<file path="src/rtl/countdown_pkg.sv">
// countdown_m shared types and default widths.
package countdown_pkg;
    localparam int CD_WIDTH = 5;
    localparam int CD_PRE_W = 4;

    typedef enum logic [1:0] {
        IDLE = 2'd0,
        RUN  = 2'd1,
        DONE = 2'd2
    } state_t;
endpackage

</file>
<file path="src/rtl/prescaler_m.sv">
// Tick divider for countdown_m: one tick every (i_div+1) enabled cycles.
// Compiled only when PRESCALE_EN is defined.
`ifdef PRESCALE_EN
module prescaler_m
    import countdown_pkg::*;
#(
    parameter int PRE_W = CD_PRE_W
) (
    input  logic             clk,
    input  logic             rst_,
    input  logic             i_clr,
    input  logic             i_en,
    input  logic [PRE_W-1:0] i_div,
    output logic             o_tick
);
    logic [PRE_W-1:0] r_cnt;
    logic             w_wrap;

    assign w_wrap = (r_cnt == i_div);
    assign o_tick = i_en && w_wrap && !i_clr;

    always_ff @(posedge clk or negedge rst_) begin
        if (!rst_) begin
            r_cnt <= '0;
        end else if (i_clr) begin
            r_cnt <= '0;
        end else if (i_en) begin
            r_cnt <= w_wrap ? '0 : r_cnt + PRE_W'(1);
        end
    end
endmodule
`endif

</file>
<file path="src/rtl/countdown_m.sv">
// Loadable down-counter/timer with one-shot or auto-reload operation.
// Optional prescaler on the count enable when PRESCALE_EN is defined.
module countdown_m
    import countdown_pkg::*;
#(
    parameter int WIDTH = CD_WIDTH,
    parameter int PRE_W = CD_PRE_W
) (
    input  logic             clk,
    input  logic             rst_,
    input  logic             load,
    input  logic [WIDTH-1:0] data,
    input  logic             en,
    input  logic             auto_reload,
`ifdef PRESCALE_EN
    input  logic [PRE_W-1:0] prescale,
`endif
    output logic [WIDTH-1:0] count,
    output logic             tc,
    output logic             busy,
    output logic             done
);
    state_t           r_state;
    state_t           w_state_nxt;
    logic [WIDTH-1:0] r_count;
    logic [WIDTH-1:0] w_count_nxt;
    logic [WIDTH-1:0] r_reload;
    logic [WIDTH-1:0] w_reload_nxt;
    logic             r_tc;
    logic             w_tc_nxt;
    logic             w_step;

`ifdef PRESCALE_EN
    prescaler_m #(
        .PRE_W (PRE_W)
    ) u_pre (
        .clk    (clk),
        .rst_   (rst_),
        .i_clr  (load),
        .i_en   (en),
        .i_div  (prescale),
        .o_tick (w_step)
    );
`else
    assign w_step = en;
`endif

    always_ff @(posedge clk or negedge rst_) begin
        if (!rst_) begin
            r_state  <= IDLE;
            r_count  <= '0;
            r_reload <= '0;
            r_tc     <= 1'b0;
        end else begin
            r_state  <= w_state_nxt;
            r_count  <= w_count_nxt;
            r_reload <= w_reload_nxt;
            r_tc     <= w_tc_nxt;
        end
    end

    // A zero load parks in IDLE so the count can never wrap to all-ones.
    always_comb begin
        w_state_nxt  = r_state;
        w_count_nxt  = r_count;
        w_reload_nxt = r_reload;
        w_tc_nxt     = 1'b0;
        if (load) begin
            w_count_nxt  = data;
            w_reload_nxt = data;
            w_state_nxt  = (data != '0) ? RUN : IDLE;
        end else if (r_state == RUN && w_step) begin
            if (r_count > WIDTH'(1)) begin
                w_count_nxt = r_count - WIDTH'(1);
            end else begin
                w_tc_nxt = 1'b1;
                if (auto_reload) begin
                    w_count_nxt = r_reload;
                end else begin
                    w_count_nxt = '0;
                    w_state_nxt = DONE;
                end
            end
        end
    end

    assign count = r_count;
    assign tc    = r_tc;
    assign busy  = (r_state == RUN);
    assign done  = (r_state == DONE);
endmodule

</file>
<file path="config.mk">
export PLATFORM = asap7
export DESIGN_NAME = countdown_m
export DESIGN_NICKNAME = d
export VERILOG_FILES = /design/src/rtl/countdown_pkg.sv /design/src/rtl/prescaler_m.sv /design/src/rtl/countdown_m.sv
export SDC_FILE = /design/constraint.sdc
export NUM_CORES = 1
export LEC_CHECK = 0
export ABC_AREA = 0
export BUFFER_PORTS_ARGS = -buffer_cell BUFx2_ASAP7_75t_R
export CAP_MARGIN = 10
export CORE_MARGIN = 1
export CORE_UTILIZATION = 40
export CORNER = BC
export DETAILED_ROUTE_END_ITERATION = 7
export PLACE_DENSITY = 0.63
export SLEW_MARGIN = 10
export SYNTH_ARGS = -nofsm -noshare
export SYNTH_HDL_FRONTEND = slang
export SYNTH_HIERARCHICAL = 1
export SYNTH_MINIMUM_KEEP_SIZE = 0
export SYNTH_SLANG_ARGS = --single-unit
</file>
<file path="constraint.sdc">
# times in ps, capacitances in fF
create_clock -name clk -period 280 [get_ports clk]
set_input_delay 56 -clock clk [delete_from_list [all_inputs] [get_ports clk]]
set_output_delay 56 -clock clk [all_outputs]
set_load 0.5 [all_outputs]
</file>
==> results of run 1 <==
## layer usage
layer,up-vias,routed length (µm),global-route usage (%)
M6,0,0,0
M3,58,106,11.0
M5,0,8,2.16
M4,16,21,2.03
M1,326,-,-
M7,-,0,0
M2,438,72,11.3
## power by group through the flow
stage / registers (mW) / clock network [mW] / logic [mW]
global route: 0.0732 / 0.0442 / 0.0531
detailed placement: 0.0740 / 0 / 0.0505
floorplan: 0.0725 / 0 / 0.0392
global placement: 0.0738 / 0 / 0.0504
finish: 0.0726 / 0.0417 / 0.0506
CTS: 0.0726 / 0.0423 / 0.0507
## state kept, by name, summed over array words and instances, names as in the netlist
register  flops
r_state       2
r_reload      5
count         5
tc            1
## worst max-delay path, delay by kind of cell, from the launching register on
kind | cells | cell delay, ps
buffers and inverters | 2 | 26
DFF | 1 | 55
and+or+nand+nor | 1 | 15
## cell type report
type	count	area (µm²)
Inverter	13	0.583
Fill cell	151	12.6
Tie cell	13	0.569
Tap cell	38	1.11
Multi-Input combinational cell	51	5.23
Timing Repair Buffer	17	1.24
Sequential cell	13	4.93
Clock buffer	4	0.292
## logic make-up (layout without fill, tap and decap cells)
family          after synthesis  count (layout)  synth area share [%]
compound gates               24              24                  24.5
flops                        13              13                  44.5
simple gates                 26              26                  21.3
xor+xnor                      1               1                  1.45
other cells                   1              13                 0.395
buf+inv                      16              34                  7.89
## placed cells by master, fill, tap and decap left out, types with 2 or more instances in the layout
cell / count
TIEHIx1_ASAP7_75t_R: 13
AND2x2_ASAP7_75t_R: 3
OR4x1_ASAP7_75t_R: 2
OA211x2_ASAP7_75t_R: 2
BUFx2_ASAP7_75t_R: 21
OA21x2_ASAP7_75t_R: 2
AOI21x1_ASAP7_75t_R: 2
AND3x1_ASAP7_75t_R: 4
NOR2x1_ASAP7_75t_R: 7
OAI21x1_ASAP7_75t_R: 4
AO221x1_ASAP7_75t_R: 3
DFFASRHQNx1_ASAP7_75t_R: 13
AO21x1_ASAP7_75t_R: 7
AND4x1_ASAP7_75t_R: 4
OR3x1_ASAP7_75t_R: 3
INVx1_ASAP7_75t_R: 12
NAND2x1_ASAP7_75t_R: 3
## per-stage QoR
stage	hold slack (ps)	area, µm²	instances
finish	26.3	14.0	149
global route	25.6	14.0	149
CTS	27.1	14.0	149
detailed placement	38.3	13.7	145
global placement	38.2	13.7	145
floorplan	37.1	11.6	93
## path summary, 6_finish.rpt
| kind | slack (ps) | cells past startpoint | endpoint |
|---|---|---|---|
| max in group asynchronous | 243 | 1 | r_reload[2] |
| hold / removal | 26 | 1 | r_reload[1] |
| setup / recovery | 96 | 3 | done |
| min in group clk | 38 | 1 | r_reload[3] |
| setup reg to reg | 109 | 4 | count[1] |
| hold reg to reg | 38 | 1 | r_reload[3] |
## Yosys cell counts
cell type / n
NAND2x1_ASAP7_75t_R: 3
AO221x1_ASAP7_75t_R: 3
AO21x2_ASAP7_75t_R: 1
DFFASRHQNx1_ASAP7_75t_R: 13
AND2x2_ASAP7_75t_R: 3
AOI21x1_ASAP7_75t_R: 2
NOR2x1_ASAP7_75t_R: 7
OAI21x1_ASAP7_75t_R: 4
TIEHIx1_ASAP7_75t_R: 1
AND3x1_ASAP7_75t_R: 4
BUFx2_ASAP7_75t_R: 2
OA211x2_ASAP7_75t_R: 2
AO22x1_ASAP7_75t_R: 1
OAI22x1_ASAP7_75t_R: 1
INVx1_ASAP7_75t_R: 12
XNOR2x2_ASAP7_75t_R: 1
BUFx6f_ASAP7_75t_R: 1
OR3x1_ASAP7_75t_R: 3
AND4x1_ASAP7_75t_R: 4
OR4x1_ASAP7_75t_R: 2
AO21x1_ASAP7_75t_R: 7
OA21x2_ASAP7_75t_R: 2
INVx2_ASAP7_75t_R: 1
AOI22x1_ASAP7_75t_R: 1
==> run_results.csv, run 1 <==
group,metric,value,unit
global_routing,via_count_of_the_first_global_routing_pass,805,
setup_path,cp.arrival,128,ps
routing,final_antenna_net_count,0,
routing,detail_route.drc_violations,0,
final_layout,nNetsFinal,122,
routing,detail_route.iter0.violations,10,
pwr,powerDensity,11800,nW/µm²
timing,grt_setup_unrepaired,"no",
place,io_buffers,17,
setup_path,regToRegStartpoint,"count[3]",
clock_network,clk_pin_slew,18,ps
timing,worst_clk_skew,2.40,ps
setup_path,worstPathRequired,224,ps
clock_network,post_cts_resized,0,
logic_synthesis,syn_avg_cell_area,0.137,µm²
global_routing,first_pass_grt_wire_length,353,µm
global_routing,grt.overflow.total,0,
routing,vias_per_cell,5.62,
timing,period_share,65.6,%
die,starting_density_of_the_core,41.7,%
timing,worst_slew_pin_slew,69.1,ps
logic_synthesis,postSynthCellCount,81,
clock_network,clock_tree_root_driver_cell,"BUFx2_ASAP7_75t_R",
timing,worst_slew_margin_relative_to_its_limit,78.4,%
die,placementRows,19,
place,preCtsSetupSlack,81.2,ps
timing,setup_slack,96.4,ps
final_layout,finalCoreUtilization,52.5,%
setup_path,path_cells,"INVx1 -> AND2x2 -> BUFx2",
global_routing,pin_count_of_the_biggest_net_entering_global_routing,23,
pwr,finalPower,165,µW
clock_network,cts.hold.buffers_added,0,
routing,detail_route.wirelength,209,µm
logic_synthesis,synthesis.area,11.1,µm²
final_layout,diodes,0,
clock_network,cts-htree-levels,1,
setup_path,critical_path.max_fanout,5,
clock_network,total_clock_buffers_created_by_cts,3,
pwr,pwr-share-comb,30.7,%
pwr,power_leakage,6.04,nW
timing,period_needed,184,ps
status,outcome,"completed",
final_layout,final_layout_size_suffix_gt1_share,27.9,%
pwr,switching_share,35.3,%
clock_network,ctsLongestPathBuffers,2,
setup_path,cp-end-kind,"output port",
logic_synthesis,yosys.cell_types.count,24,
timing,setup_tns_final,0,ps
logic_synthesis,synth-warning-count,32,
timing,timing.fmax,5450,MHz
die,die-area,52.8,µm²
pwr,irDropWorstVdd,0.00461,V
worst_hold_path,class_of_the_most_critical_hold_timing_path,"in -> async",
die,die_h,7.26,µm
flow_run,max_cap_viol_count,0,
global_routing,grt_usage,5.42,%
logic_synthesis,synth-seq-area-share,44.5,%
logic_synthesis,synth_top_area_share,44.5,%
pwr,clock_power_share,25.3,%
die,design.core.area,26.6,µm²
logic_synthesis,synth_area_leaders,"DFFASRHQNx1_ASAP7_75t_R 44%, AO21x1_ASAP7_75t_R 5.5%, NOR2x1_ASAP7_75t_R 5.5%, INVx1_ASAP7_75t_R 4.7%, OAI21x1_ASAP7_75t_R 4.2%",
clock_network,tritoncts_clock_tree,"built",
setup_path,crit_slowest_cell,"DFFASRHQNx1_ASAP7_75t_R",
timing,pins_over_slew_limit,0,
die,die-width,7.26,µm
setup_path,criticalPathCategory,"reg -> out",
clock_network,tritoncts_num_sinks,13,
setup_path,cp_launch_point,"r_state[1]",
pwr,seqPwrFrac,44.0,%
place,dp.final_hpwl,164,µm
timing,timing.final.hold_violations,0,
clock_network,clk_latency,31,ps
timing,report.final.setup_viol,0,
pwr,total_switching_power,58.2,µW
logic_synthesis,synth_top_area_cell,"DFFASRHQNx1_ASAP7_75t_R",
routing,detailroute.via_count,838,
final_layout,synthToLayoutAreaGrowth,25.9,%
logic_synthesis,ys_seq_elements,13,
routing,wl_per_cell,1.40,µm
setup_path,critPathMaxStageDelay,55,ps
routing,detail_route.first_pass.iterations,2,
clock_network,post-cts-setup-buffer-count,0,
pwr,cell_internal_pwr,107,µW
die,num_io_pins,18,
setup_path,setup_crit_start_kind,"register",
place,place.gp.congestion,0.468,
Note: power is estimated with default switching activity, not from simulation.
==> run 2, diff against run 1 <==
ABC_AREA = 1   (was 0)
PLACE_DENSITY = 0.62   (was 0.63)
clock period = 180 ps   (was 280 ps; I/O delays follow)
==> run_results.csv, run 2 <==
group,metric,value,unit
final_layout,nNetsFinal,136,
setup_path,timing.rr.end,"count[2]",
routing,vias_per_cell,5.06,
final_layout,final_layout_size_suffix_gt1_share,32.0,%
logic_synthesis,postSynthCellCount,95,
logic_synthesis,synth-warning-count,32,
logic_synthesis,synth_comb_area_leader,"simple AND/OR/NAND/NOR gates",
setup_path,worstPathRequired,144,ps
clock_network,tritoncts_num_sinks,13,
clock_network,ctsLongestPathBuffers,2,
clock_network,cts.hold.buffers_added,0,
clock_network,post_cts_resized,0,
logic_synthesis,syn_avg_cell_area,0.130,µm²
logic_synthesis,synth_top_area_cell,"DFFASRHQNx1_ASAP7_75t_R",
worst_hold_path,class_of_the_most_critical_hold_timing_path,"in -> async",
final_layout,finalInstanceArea,15.2,µm²
final_layout,diodes,0,
routing,detail_route.first_pass.iterations,2,
routing,detailroute.via_count,835,
timing,timing.fmax,6050,MHz
timing,period_needed,165,ps
pwr,clock_power_share,23.6,%
logic_synthesis,synth_fa_ha_area_share,0,%
pwr,switching_share,38.0,%
logic_synthesis,synth_xor_area_share,1.29,%
logic_synthesis,synth_top_area_share,39.8,%
logic_synthesis,asyncSetResetFlopFracSynth,100,%
place,place.gp.congestion,0.488,
setup_path,reg2reg_depth,6,
clock_network,tritoncts_clock_tree,"built",
die,die_h,7.57,µm
timing,worst_slew_pin_slew,43.4,ps
die,die-area,57.2,µm²
timing,setup_tns_final,0,ps
die,placementRows,20,
routing,final_antenna_net_count,0,
timing,pins_over_slew_limit,0,
timing,report.final.setup_viol,0,
logic_synthesis,yosys.cell_types.count,20,
timing,grt_setup_unrepaired,"no",
clock_network,post-cts-setup-buffer-count,0,
setup_path,regToRegSetupSlack,27,ps
pwr,total_switching_power,105,µW
global_routing,grt.overflow.total,0,
pwr,cell_internal_pwr,170,µW
setup_path,critical_path.max_fanout,4,
die,num_io_pins,18,
logic_synthesis,synth_area_leaders,"DFFASRHQNx1_ASAP7_75t_R 40%, OAI21x1_ASAP7_75t_R 8.5%, AND2x2_ASAP7_75t_R 7.1%, AOI21x1_ASAP7_75t_R 6.6%, NAND2x1_ASAP7_75t_R 5.6%",
global_routing,grt_usage,5.10,%
routing,detail_route.drc_violations,0,
global_routing,via_count_of_the_first_global_routing_pass,834,
setup_path,regToRegStartpoint,"count[1]",
pwr,pwr-share-comb,36.3,%
status,outcome,"completed",
flow_run,max_cap_viol_count,0,
setup_path,cp-end-kind,"output port",
logic_synthesis,yosysMostFrequentCell,"INVx1_ASAP7_75t_R",
logic_synthesis,yosys.area_share.simple,28.4,%
clock_network,clock_tree_root_driver_cell,"BUFx2_ASAP7_75t_R",
final_layout,layout.cells.most_common,"BUFx2_ASAP7_75t_R",
clock_network,clk_latency,31,ps
pwr,irDropWorstVdd,0.00714,V
place,placement.cell_area,14.9,µm²
setup_path,setup_crit_start_kind,"register",
logic_synthesis,synthesis.area,12.4,µm²
routing,detail_route.iter0.violations,4,
pwr,power_leakage,7.17,nW
clock_network,clk_pin_slew,17,ps
logic_synthesis,ys_seq_elements,13,
logic_synthesis,synth_compound_area_share,20.8,%
clock_network,cts-htree-levels,1,
timing,timing.final.hold_violations,0,
global_routing,first_pass_grt_wire_length,369,µm
final_layout,synthToLayoutAreaGrowth,22.9,%
timing,worst_slew_margin_relative_to_its_limit,86.4,%
setup_path,cp.arrival,129,ps
die,starting_density_of_the_core,41.7,%
logic_synthesis,synthFlopType,"DFFASRHQNx1_ASAP7_75t_R",
logic_synthesis,synth-seq-area-share,39.8,%
global_routing,pin_count_of_the_biggest_net_entering_global_routing,14,
logic_synthesis,synthTopCellsByCount,"15 x INVx1_ASAP7_75t_R, 13 x DFFASRHQNx1_ASAP7_75t_R, 10 x AND2x2_ASAP7_75t_R",
timing,period_share,91.8,%
routing,wl_per_cell,1.29,µm
pwr,seqPwrFrac,40.1,%
place,dp.final_hpwl,181,µm
routing,detail_route.wirelength,213,µm
setup_path,criticalPathCategory,"reg -> out",
clock_network,total_clock_buffers_created_by_cts,3,
die,die-width,7.57,µm
place,io_buffers,17,
final_layout,mostFrequentLayoutCells,"21 x BUFx2_ASAP7_75t_R, 15 x INVx1_ASAP7_75t_R, 13 x DFFASRHQNx1_ASAP7_75t_R, 13 x TIEHIx1_ASAP7_75t_R, 10 x AND2x2_ASAP7_75t_R",
timing,worst_clk_skew,1.69,ps
pwr,powerDensity,18100,nW/µm²
die,design.core.area,29.7,µm²
==> run 2: cell count changes after synthesis, sizes merged, moves of 2 or more <==
cell   before  now
AND2        3   10
AND4        4    0
AO221       3    0
AOI21       2    7
INV        13   17
NAND2       3   10
NOR2        7   10
OA211       2    0
OAI21       4    9
OR3         3    0
==> run 2: area by class of cell <==
class / instances / area [µm²]
Fill cell: 185 / 14.5
Multi-Input combinational cell: 61 / 6.25
Sequential cell: 13 / 4.93
Timing Repair Buffer: 17 / 1.24
Tap cell: 40 / 1.17
Inverter: 17 / 0.787
Tie cell: 13 / 0.569
Clock buffer: 4 / 0.292
==> run 2: cells by family after synthesis <==
family | count (synthesis)
other | 1
AO/OA/AOI/OAI | 24
XOR/XNOR | 1
AND/OR/NAND/NOR | 36
buffers and inverters | 20
flip-flops | 13
==> run 2: how the worst max path moves through the flow <==
stage | start | end | slack [ps]
final | count[2] | count[2] | 15
after global routing | count[2] | count[2] | 9
after CTS | count[2] | count[2] | 14
after detailed placement | count[1] | count[2] | 30
after global placement | count[1] | count[2] | 31
after floorplan | count[2] | r_state[1] | 40
==> run 2: through the flow <==
step	hold slack (ps)	util (%)	setup slack [ps]	instances	power (mW)
floorplan	19.1	-	39.9	107	0.195
global placement	40.6	50.2	31.5	161	0.213
detailed placement	40.5	50.2	30.4	161	0.213
CTS	6.97	51.2	13.7	165	0.278
global route	5.86	51.2	9.01	165	0.287
finish	7.10	51.2	14.8	165	0.275
==> run 2: power by group through the flow <==
stage / Clock, mW / Sequential (mW) / Combinational, mW
after floorplan: 0 / 0.111 / 0.0835
after global placement: 0 / 0.112 / 0.101
after detailed placement: 0 / 0.113 / 0.101
after CTS: 0.0666 / 0.110 / 0.101
after global routing: 0.0701 / 0.111 / 0.106
final: 0.0649 / 0.110 / 0.0999
==> run 2: critical path, stage by stage, from the launching register on <==
cell	delay (ps)
DFFASRHQNx1_ASAP7_75t_R	57
INVx1_ASAP7_75t_R	23
BUFx2_ASAP7_75t_R	18
==> run 2: routing by layer <==
metal	vias up	track usage (%)	wire length, µm
M3	34	9.12	95
M4	13	2.42	17
M6	0	0	0
M5	0	2.77	13
M2	447	11.0	86
M7	-	0	0
M1	341	-	-
